**config.mk**
```make
export PLATFORM = asap7
export DESIGN_NAME = axi_abr_if
export DESIGN_NICKNAME = d
export VERILOG_FILES = /design/src/rtl/axi_abr_if.sv
export SDC_FILE = /design/constraint.sdc
export NUM_CORES = 1
export LEC_CHECK = 0
export ABC_AREA = 1
export BUFFER_PORTS_ARGS = -buffer_cell BUFx3_ASAP7_75t_R
export CAP_MARGIN = 10
export CORE_MARGIN = 2.5
export CORE_UTILIZATION = 35
export CORNER = TC
export CTS_BUF_LIST = BUFx8_ASAP7_75t_R
export CTS_CLUSTER_SIZE = 28
export DETAILED_ROUTE_END_ITERATION = 10
export SETUP_SLACK_MARGIN = 2.0
export SYNTH_ARGS = -nofsm -noshare
export SYNTH_HDL_FRONTEND = slang
export SYNTH_SLANG_ARGS = --single-unit
```
**constraint.sdc**
```tcl
# times in ps, capacitances in fF
create_clock -name clk -period 680 [get_ports clk]
set_input_delay 136 -clock clk [delete_from_list [all_inputs] [get_ports clk]]
set_output_delay 136 -clock clk [all_outputs]
set_load 3 [all_outputs]
```
**src/rtl/axi_abr_if.sv**
```systemverilog
// axi_abr_if: single-outstanding AXI slave returning beat addresses as read data; AXI_RESP_CHECK_EN flags non-128-bit/non-INCR bursts as SLVERR
module axi_abr_if #(
  parameter int ID_WIDTH   = 4,
  parameter int ADDR_WIDTH = 32,
  parameter int DATA_WIDTH = 128
) (
  input  logic                  clk,
  input  logic                  rst,
  input  logic                  a_valid,
  output logic                  a_ready,
  input  logic                  a_write,
  input  logic [ID_WIDTH-1:0]   a_id,
  input  logic [ADDR_WIDTH-1:0] a_addr,
  input  logic [7:0]            a_len,
  input  logic [2:0]            a_size,
  input  logic [1:0]            a_burst,
  output logic                  b_valid,
  input  logic                  b_ready,
  output logic [ID_WIDTH-1:0]   b_id,
  output logic [1:0]            b_resp,
  output logic                  r_valid,
  input  logic                  r_ready,
  output logic [ID_WIDTH-1:0]   r_id,
  output logic [DATA_WIDTH-1:0] r_data,
  output logic [1:0]            r_resp,
  output logic                  r_last
);
  localparam logic [1:0] IDLE = 2'd0, BRESP = 2'd1, RDATA = 2'd2;
  logic [1:0]            state;
  logic [ID_WIDTH-1:0]   id_q;
  logic [ADDR_WIDTH-1:0] addr_q;
  logic [7:0]            cnt;
  logic [2:0]            size_q;
  logic                  fixed_q;
  logic [1:0]            resp_q, resp_n;
`ifdef AXI_RESP_CHECK_EN
  assign resp_n = (a_size != 3'd4 || a_burst != 2'b01) ? 2'b10 : 2'b00;
`else
  assign resp_n = 2'b00;
`endif
  assign a_ready = state == IDLE && !rst;
  assign b_valid = state == BRESP;
  assign b_id    = id_q;
  assign b_resp  = resp_q;
  assign r_valid = state == RDATA;
  assign r_id    = id_q;
  assign r_resp  = resp_q;
  assign r_last  = r_valid && cnt == 8'd0;
  assign r_data  = DATA_WIDTH'({4{32'(addr_q)}});
  // addr_q holds the current beat address; WRAP advances like INCR
  always_ff @(posedge clk) begin
    if (rst) begin
      state   <= IDLE;
      id_q    <= '0;
      addr_q  <= '0;
      cnt     <= '0;
      size_q  <= '0;
      fixed_q <= 1'b0;
      resp_q  <= 2'b00;
    end else if (state == IDLE) begin
      if (a_valid) begin
        id_q   <= a_id;
        resp_q <= resp_n;
        state  <= a_write ? BRESP : RDATA;
        if (!a_write) begin
          addr_q  <= a_addr;
          cnt     <= a_len;
          size_q  <= a_size;
          fixed_q <= a_burst == 2'b00;
        end
      end
    end else if (state == BRESP) begin
      if (b_ready) state <= IDLE;
    end else if (state == RDATA) begin
      if (r_ready) begin
        state  <= cnt == 8'd0 ? IDLE : RDATA;
        cnt    <= cnt - 8'd1;
        addr_q <= fixed_q ? addr_q : addr_q + (ADDR_WIDTH'(1) << size_q);
      end
    end else begin
      state <= IDLE;
    end
  end
endmodule

```
-- After elaboration in Yosys (flattened, before gate mapping)
Cells that the tools add are included.
- output and inout port bits: 144
- register bits after elaboration: 50
- bitwise logic cells: 1
- shift-type cells: 1
- reduce and logical (&&, ||, !) cells: 13
- equality and inequality tests: 8
- multiplexer cells: 21
- add/sub/neg operators: 2
- operator list (cell ; count):
    $mux 32 ; 7
    $mux 8 ; 6
    $add 32x32->32 ; 1
    $shl 1x3->32 const A ; 1
    $mux 2 ; 8
    $logic_not 8->1 ; 1
    $sub 8x1->8 const B ; 1
    $reduce_and 3->1 ; 2
    $reduce_and 6->1 ; 1
    $reduce_and 5->1 ; 1
    $logic_not 2->1 ; 2
    $ne 2x1->1 const B ; 2
    $ne 2x2->1 const B ; 2
    $ne 4x2->1 const B ; 1
    $reduce_bool 2->1 ; 2
    $ne 3x1->1 const B ; 1
    $eq 2x1->1 const B ; 1
    $eq 2x2->1 const B ; 1
    $logic_and 1x1->1 ; 2
    $reduce_and 2->1 ; 1
    $logic_not 1->1 ; 1
    $not 1->1 ; 1

-- Depth between registers and ports, before layout
Gate-level depths: netlist (run 1).
- depth after elaboration: 7
- depth in mapped cells: 14
- depth with buffers taken out: 13

-- Worst setup path before layout (run 1)
OpenSTA, ideal clock, no wires.
- kind: register -> register
- from: register size_q[2]
- to: register addr_q[28]
- cell stages (with the launch flop): 13
- library setup time: 21.5 ps
- arrival: 362.6 ps
- path buffers: 0
- required time: 658.5 ps
- period minus slack after synthesis: 384.1 ps
- setup slack: 295.9 ps
- cell sequence: DFFHQNx1 > INVx1 > NOR2x2 > NAND2x2 > FAx1 > NAND3x1 > OAI21x1 > NAND2x2 > AOI21x1 > NAND2x1 > AND2x2 > OAI21x1 > AOI21x1
- cells in the longest elaborated chain, start to end: 7
- ends and longest elaborated chain (element ; RTL line ; text):
    start: declaration ; 33 ; logic [2:0] size_q;
    start signal: assignment ; 68 ; size_q <= a_size;
    $shl 1x3->32 ; 78 ; addr_q <= fixed_q ? addr_q : addr_q + (ADDR_WIDTH'(1) << size_q);
    $add 32x32->32 ; 78 ;
    $mux 32 ; 78 ;
    $mux 32 ; 75 ; if (r_ready) begin
    $mux 32 ; 74 ; end else if (state == RDATA) begin
    $mux 32 ; 72 ; end else if (state == BRESP) begin
    $mux 32 ; 60 ; end else if (state == IDLE) begin
    end signal: assignment ; 66 ; addr_q <= a_addr;
    end signal: assignment ; 78 ;
    end: declaration ; 31 ; logic [ADDR_WIDTH-1:0] addr_q;
No other way between the ends. The select of a mux whose other input is x is not followed.
A chain may end at the register's enable or synchronous reset.

-- Final worst setup path (run 1)
Same ends and word-level chain as after synthesis.

==> run_results.csv, run 1 <==
group,metric,value,unit
run_status,run_status,"complete, no violations",
synthesis,yosysTopAreaCell,"DFFHQNx1",
sta,relSlewSlack,38.32,%
run,maxCapViolCount,0,
clock_network,cts_sinks,50,
sta,post-route-period-util,69.56,%
cells_and_area,syn2layout_area_growth,16.31,%
route,viasPerCell,6.693,
pwr,peakVddDrop,0.001534,V
global_route,grt_max_degree,60,
synthesis,async_reset_ff_share,0,%
worst_setup_path,worstSetupPathType,"reg2reg",
min_path,hold_end,"fixed_q",
worst_setup_path,crit_required,715,ps
sta,setup_viol,0,
global_route,grt_pass1_vias,5519,
pwr,design_power_total,592.2,uW
cells_and_area,seq_area,14.58,um^2
clock_network,root_buffer,"BUFx8",
clock_network,cts_buffers,5,
global_route,grt_use_total,6.489,%
worst_setup_path,crit_path_max_fanout,13,
synthesis,synth_area_per_cell,0.1071,um^2
route,wl_per_cell,2.410,um
sta,fin_tns_setup,0,ps
synthesis,synthDistinctLibCells,37,
sta,finClkSkew,4.005,ps
place,hpwl,1739,um
route,drtAntennaViolNets,0,
floorplan,start_util,35.90,%
cells_and_area,finish.net_count,807,
synthesis,synth_top_flop_cell,"DFFHQNx1",
pwr,power_density,7085,mW/mm^2
cells_and_area,fin_area,83.59,um^2
place,placed_cells,848,
worst_setup_path,crit_path_max_incr_delay,113,ps
route,drt_iter0_markers,75,
floorplan,die_h,19.33,um
route,wl,2063,um
cells_and_area,layout_commonest_cell,"BUFx3",
cells_and_area,layout_common_cells,"BUFx3, INVx1, NAND2x1, OAI21x1, AOI21x1",
synthesis,syn_inst,671,
synthesis,yosys_warnings,1,
sta,worst_pin_slew,197.4,ps
sta,fin_crit,473.0,ps
clock_network,clockBufferDepth,2,
pwr,p_leak,0.08217,uW
cells_and_area,fillers,1070,
min_path,hp-start,"fixed_q",
floorplan,num_io_pins,199,
route,vias,5729,
floorplan,core-area,200.2,um^2
worst_setup_path,arrival,508,ps
sta,rsz0062_at_grt,"no",
sta,whs,61.37,ps
route,drcViolationCount,0,
clock_network,ctsHoldBuffers,0,
synthesis,netlist_area,71.87,um^2
cells_and_area,n_antenna_cell,0,
synthesis,ys_seq_elements,50,
sta,hold_viol_final,0,
worst_setup_path,crit_family,"simple AND/OR/NAND/NOR gates",
clock_network,clk_latency,52,ps
min_path,min_path_type,"reg2reg",
clock_network,htreeDepth,2,
sta,drv_slew,0,
synthesis,synth_area_leaders,"DFFHQNx1, BUFx2, OAI21x1, AOI21x1, OA21x2",
floorplan,die_x,19.33,um
floorplan,rows,52,
worst_setup_path,r2r_end,"addr_q[28]",
worst_setup_path,ff2ff_path_depth,12,
clock_network,clkTransAtPathRegs,20,ps
place,io_buffers,194,
floorplan,die_area,373.6,um^2
clock_network,ctsResizeCount,0,
global_route,grt_pass1_wl,3059,um
place,postPlaceCellArea,82.46,um^2
worst_setup_path,reg2reg_from,"size_q[2]",
worst_setup_path,slowest_stage,"DFFHQNx1",
place,place_congestion,0.5458,
route,drt_first_pass_iters,4,
worst_setup_path,path_cells,"INVx1, NOR2x2, NAND2x2, FAx1, NAND3x1, OAI21x1, NAND2x2, AOI21x1, NAND2x1, AND2x2, OAI21x1, AOI21x1",
worst_setup_path,worstSetupStartpointType,"flip-flop",
clock_network,cts_setup_buffers,0,
min_path,hold_path_depth,1,
cells_and_area,drive_gt1_share,42.02,%
worst_setup_path,ff2ff_setup_slack,207,ps
synthesis,netlist.area_leader.share,20.29,%
cells_and_area,fin_cells,856,
worst_setup_path,critPathBufInv,1,
synthesis,ys_seq_area_share,20.29,%
cells_and_area,multiInputGateArea,43.57,um^2
sta,fmaxAchievable,2.114,GHz
worst_setup_path,worstSetupEndpointType,"flip-flop",
clock_network,cts_tree,"built",
global_route,grt_overflow,0,
[cell usage after synthesis, types with 8 or more instances]
master    count
AND2x2       25
AND3x1       28
AO21x1       32
AOI21x1      53
BUFx2       121
DFFHQNx1     50
INVx1        77
NAND2x1      60
NAND3x1       8
NOR2x1       43
OA21x2       52
OAI21x1      56
XOR2x2       14
[how the worst max path moves through the flow]
| stage | cells past startpoint | startpoint | endpoint | slack, ps |
|---|---|---|---|---|
| after global routing | 12 | size_q[2] | addr_q[28] | 186 |
| after floorplan | 12 | size_q[2] | addr_q[28] | 296 |
| final | 12 | size_q[2] | addr_q[28] | 207 |
| after global placement | 12 | size_q[2] | addr_q[28] | 222 |
| after CTS | 12 | size_q[2] | addr_q[28] | 206 |
| after detailed placement | 12 | size_q[2] | addr_q[28] | 211 |
[power by group]
group	internal (uW)	total [uW]	switching [uW]
registers	123	145	22.4
logic	160	387	226
clock network	27.4	60.4	33.0
total	311	592	281
[logic make-up after synthesis]
logic type | Yosys count | share of synthesized area, %
compound gates | 204 | 31.32
xor+xnor | 17 | 3.855
fa+ha+maj | 1 | 0.2840
buf+inv | 211 | 19.03
flops | 50 | 20.29
other cells | 1 | 0.06086
simple gates | 187 | 25.16
[metrics by stage]
step / util, % / setup slack (ps)
2_1_floorplan: - / 295.9
3_3_place_gp: 41.20 / 222.2
3_5_place_dp: 41.20 / 211.4
4_1_cts: 41.76 / 206.4
5_1_grt: 41.76 / 186.4
6_report: 41.76 / 207.0
[metal layers]
metal / wire [um] / GRT usage, % / vias up
M2: 714 / 12.77 / 2992
M1: - / - / 2225
M4: 247 / 3.358 / 132
M6: 0 / 0 / 0
M3: 934 / 12.73 / 380
M5: 166 / 2.875 / 0
M7: 0 / 0 / -
[layout make-up]
class,instances,share of cell area [%]
repair buffers,197,20.62
tie cells,4,0.2093
clock inverters,3,0.2965
inverters,84,4.640
flip-flops and latches,50,17.44
multi-input cells,409,52.12
clock buffers,5,1.047
well taps,104,3.628
[state kept, by name (all words and copies together), names as in the netlist]
register and count:
fixed_q 1, size_q 3, addr_q 32, state 2, cnt 8, b_id 4
Power figures use the tool's default switching activity.
==> run 2: changes to the inputs <==
==> constraint.sdc (replaced) <==
# times in ps, capacitances in fF
create_clock -name clk -period 380 [get_ports clk]
set_input_delay 76 -clock clk [delete_from_list [all_inputs] [get_ports clk]]
set_output_delay 76 -clock clk [all_outputs]
set_load 3 [all_outputs]
==> run_results.csv, run 2 (same netlist as run 1, synthesis figures left out) <==
group,metric,value,unit
min_path,hp-start,"a_size[2]",
sta,rsz0062_at_grt,"yes",
sta,hold_viol_final,0,
sta,fmaxAchievable,2.732,GHz
min_path,min_path_type,"in2reg",
route,vias,5742,
sta,fin_tns_setup,0,ps
clock_network,cts_buffers,5,
clock_network,htreeDepth,2,
global_route,grt_use_total,6.502,%
worst_setup_path,ff2ff_setup_slack,14,ps
sta,relSlewSlack,56.70,%
route,wl_m4,284,um
floorplan,die_area,373.6,um^2
worst_setup_path,worstSetupPathType,"reg2reg",
worst_setup_path,crit_path_max_fanout,11,
route,drcViolationCount,0,
sta,drv_slew,0,
sta,worst_pin_slew,138.6,ps
run_status,run_status,"complete, no violations",
route,wl_per_cell,2.356,um
route,wl,2066,um
cells_and_area,n_antenna_cell,0,
cells_and_area,finish.net_count,828,
floorplan,start_util,35.90,%
pwr,p_leak,0.08593,uW
cells_and_area,syn2layout_area_growth,19.05,%
pwr,peakVddDrop,0.002860,V
cells_and_area,drive_gt1_share,43.73,%
clock_network,cts_tree,"built",
floorplan,die_h,19.33,um
global_route,grt_pass1_wl,3067,um
sta,setup_viol,0,
cells_and_area,largest_reg_flops,32,
clock_network,clk_latency,51,ps
min_path,hold_path_depth,2,
global_route,grt_max_degree,56,
global_route,grt_pass1_vias,5540,
worst_setup_path,r2r_end,"addr_q[28]",
worst_setup_path,crit_required,416,ps
clock_network,ctsHoldBuffers,0,
floorplan,num_io_pins,199,
min_path,hold_end,"size_q[2]",
sta,fin_crit,366.0,ps
place,hpwl,1738,um
run,maxCapViolCount,0,
worst_setup_path,arrival,402,ps
cells_and_area,top_register,"addr_q",
route,m2_length,747,um
worst_setup_path,worstSetupStartpointType,"flip-flop",
clock_network,root_buffer,"BUFx8",
worst_setup_path,worstSetupEndpointType,"flip-flop",
floorplan,die_x,19.33,um
route,wl_m3,879,um
cells_and_area,layout_common_cells,"BUFx3, INVx1, NAND2x1, OAI21x1, AOI21x1",
pwr,power_density,12510,mW/mm^2
clock_network,clockBufferDepth,2,
route,drtAntennaViolNets,0,
global_route,grt_overflow,0,
route,viasPerCell,6.547,
sta,finClkSkew,3.201,ps
cells_and_area,final_util,42.74,%
clock_network,clkTransAtPathRegs,19,ps
cells_and_area,layout_commonest_cell,"BUFx3",
worst_setup_path,reg2reg_from,"size_q[2]",
place,place_congestion,0.5393,
worst_setup_path,ff2ff_path_depth,10,
clock_network,cts_sinks,50,
sta,post-route-period-util,96.33,%
floorplan,rows,52,
route,drt_first_pass_iters,3,
route,drt_iter0_markers,145,
floorplan,core-area,200.2,um^2
place,io_buffers,194,
-- run 2: per-stage QoR --
stage               cells  setup WS (ps)  cell area, um^2  power (uW)  hold slack, ps
CTS                   866          5.954            84.58        1076           42.36
finish                877          13.96            85.56        1070           43.95
global route          877          2.160            85.56        1117           41.43
global placement      856          7.811            83.37       971.8           61.27
detailed placement    856          1.341            83.37       976.2           61.25
floorplan             674          6.003            72.03       829.5           58.62
-- run 2: worst max path at each step --
stage	start	endpoint	slack, ps	depth (start not counted)
final	size_q[2]	addr_q[28]	14	10
after floorplan	size_q[2]	addr_q[16]	6	11
after global placement	size_q[0]	addr_q[16]	8	12
after CTS	size_q[1]	addr_q[25]	6	12
after global routing	size_q[2]	addr_q[28]	2	10
after detailed placement	size_q[0]	addr_q[16]	1	12
-- run 2: cell type report --
cell class / count / area (um^2)
well taps: 104 / 3.033
repair buffers: 218 / 19.25
clock buffers: 5 / 0.8748
clock inverters: 3 / 0.1604
inverters: 84 / 3.907
fillers: 1032 / 114.6
multi-input cells: 409 / 43.57
flip-flops and latches: 50 / 14.59
tie cells: 4 / 0.1750
-- run 2: timing repair --
item / in CTS / in global routing
pin swaps: 1 / 3
setup buffers: 2 / 11
cloned: 0 / 0
resized for setup: 0 / 1
endpoints found under the setup margin: 2 / 10
-- run 2: power by group --
| part | internal (uW) | switching, uW | total, uW |
|---|---|---|---|
| clock network | 47.2 | 54.4 | 102 |
| logic | 299 | 415 | 714 |
| registers | 220 | 33.7 | 254 |
-- run 2: metal layers --
metal  GRT usage, %  up-vias
M7                0        -
M6                0        0
M5            2.724        2
M4            4.284      109
M3            11.99      357
M2            13.01     3005
M1                -     2269
-- run 2: critical path, stage by stage, from the launching register on --
cell	delay (ps)
DFFHQNx2	63
BUFx3	41
NOR3x2	33
XOR2x2	51
NOR2x2	21
AOI21x1	29
AOI21x1	32
NAND2x1	28
AND2x2	27
OAI21x1	10
AOI21x1	12
==> run 3: changes to the inputs <==
--- a/config.mk
+++ b/config.mk
@@ -14,6 +14,7 @@
 export CTS_BUF_LIST = BUFx8_ASAP7_75t_R
 export CTS_CLUSTER_SIZE = 28
 export DETAILED_ROUTE_END_ITERATION = 10
+export REMOVE_ABC_BUFFERS = 1
 export SETUP_SLACK_MARGIN = 2.0
 export SYNTH_ARGS = -nofsm -noshare
 export SYNTH_HDL_FRONTEND = slang
==> run_results.csv, run 3 (same netlist as run 1, synthesis figures left out) <==
group,metric,value,unit
pwr,power_density,12500,mW/mm^2
worst_setup_path,critPathBufInv,2,
sta,hold_viol_final,0,
worst_setup_path,crit_path_max_incr_delay,71,ps
worst_setup_path,worstSetupEndpointType,"primary output",
floorplan,rows,52,
sta,post-route-period-util,96.31,%
cells_and_area,top_register,"addr_q",
cells_and_area,finish.net_count,821,
cells_and_area,largest_reg_flops,32,
route,viasPerCell,6.493,
pwr,comb_power_share,66.3,%
floorplan,die_x,19.33,um
clock_network,ctsHoldBuffers,0,
floorplan,core-area,200.2,um^2
sta,fmaxAchievable,2.732,GHz
floorplan,start_util,35.90,%
sta,finClkSkew,2.892,ps
global_route,grt_overflow,0,
route,drt_first_pass_iters,4,
worst_setup_path,crit_family,"buffers and inverters",
sta,relSlewSlack,55.57,%
global_route,grt_use_total,6.396,%
pwr,peakVddDrop,0.002596,V
clock_network,cts_buffers,5,
pwr,seqPwrFrac,24.0,%
global_route,grt_max_degree,40,
global_route,grt_pass1_wl,3022,um
route,wl,2014,um
sta,setup_viol,0,
worst_setup_path,arrival,290,ps
floorplan,num_io_pins,199,
place,place_congestion,0.5498,
worst_setup_path,reg2reg_from,"size_q[0]",
pwr,p_sw,501.9,uW
route,drcViolationCount,0,
sta,fin_crit,366.0,ps
cells_and_area,layout_common_cells,"BUFx3, INVx1, NAND2x1, OAI21x1, AOI21x1",
global_route,grt_pass1_vias,5426,
sta,rsz0062_at_grt,"yes",
worst_setup_path,worstSetupPathType,"reg2out",
clock_network,cts_tree,"built",
clock_network,clkTransAtPathRegs,19,ps
cells_and_area,final_util,42.45,%
route,wl_per_cell,2.315,um
floorplan,die_area,373.6,um^2
worst_setup_path,crit_required,304,ps
worst_setup_path,worstSetupStartpointType,"flip-flop",
cells_and_area,fin_area,84.96,um^2
route,drtAntennaViolNets,0,
sta,worst_pin_slew,142.2,ps
pwr,p_sw_share,47.26,%
sta,drv_slew,0,
route,drt_iter0_markers,55,
place,io_buffers,194,
clock_network,cts_sinks,50,
cells_and_area,syn2layout_area_growth,18.22,%
clock_network,clockBufferDepth,2,
pwr,internal_power,560.0,uW
cells_and_area,n_antenna_cell,0,
worst_setup_path,startpoint,"state[1]",
pwr,p_leak,0.08485,uW
run,maxCapViolCount,0,
cells_and_area,fillers,1032,
place,postPlaceCellArea,83.34,um^2
worst_setup_path,crit_path_max_fanout,39,
pwr,p_clk_share,9.7,%
cells_and_area,drive_gt1_share,42.95,%
worst_setup_path,path_cells,"NAND2x1, BUFx4, NOR2x1, BUFx3",
clock_network,root_buffer,"BUFx8",
clock_network,clk_latency,51,ps
route,vias,5649,
place,hpwl,1700,um
cells_and_area,layout_commonest_cell,"BUFx3",
worst_setup_path,slowest_stage,"DFFHQNx1",
floorplan,die_h,19.33,um
clock_network,htreeDepth,2,
run_status,run_status,"complete, no violations",
min_path,hp-start,"a_id[0]",
min_path,min_path_type,"in2reg",
==> run 3: cell count changes in the layout (fill, tap and decap cells not counted), sizes merged <==
cell  previous run  this run
BUF            223       216
==> run 3: metrics by stage <==
stage / worst slack, ps / cells / power, uW / hold slack, ps / setup TNS, ps
after detailed placement: 3.458 / 856 / 973.0 / 61.18 / 0
after floorplan: -350.6 / 547 / 746.5 / 58.07 / -11922
after global routing: 0.4297 / 870 / 1107 / 43.00 / 0
after global placement: 7.116 / 856 / 967.7 / 61.12 / 0
after CTS: 2.313 / 864 / 1073 / 44.05 / 0
final: 14.01 / 870 / 1062 / 46.16 / 0
==> run 3: power groups by stage <==
stage / Clock [uW] / Sequential, uW / Combinational, uW
final: 103 / 255 / 705
after global routing: 109 / 257 / 742
after CTS: 105 / 255 / 713
after detailed placement: 0 / 261 / 712
after global placement: 0 / 261 / 707
after floorplan: 0 / 262 / 484
==> run 3: worst paths after layout <==
check	cells past startpoint	slack [ps]	endpoint
max	4	14	a_ready
min	2	46	b_id[0]
min reg2reg	1	61	fixed_q
max reg2reg	14	20	addr_q[17]
==> run 3: final cells by class <==
cell class / count / area, um^2 / area share [%]
multi-input combinational: 409 / 43.57 / 51.28
timing repair buffer: 211 / 18.68 / 21.98
sequential: 50 / 14.58 / 17.16
inverter: 84 / 3.893 / 4.582
tap: 104 / 3.033 / 3.570
clock buffer: 5 / 0.8748 / 1.030
tie: 4 / 0.1750 / 0.2059
clock inverter: 3 / 0.1604 / 0.1888
==> run 3: what timing repair did <==
item	in CTS	in global routing
setup endpoints to repair	0	7
setup buffers	0	6
gates resized for setup	0	3
==> run 3: layer usage <==
metal | wire, um | track usage (%) | up-vias
M1 | - | - | 2253
M2 | 712 | 12.75 | 2928
M3 | 905 | 12.34 | 365
M4 | 282 | 4.011 | 103
M5 | 114 | 2.205 | 0
M6 | 0 | 0 | 0
M7 | 0 | 0 | -
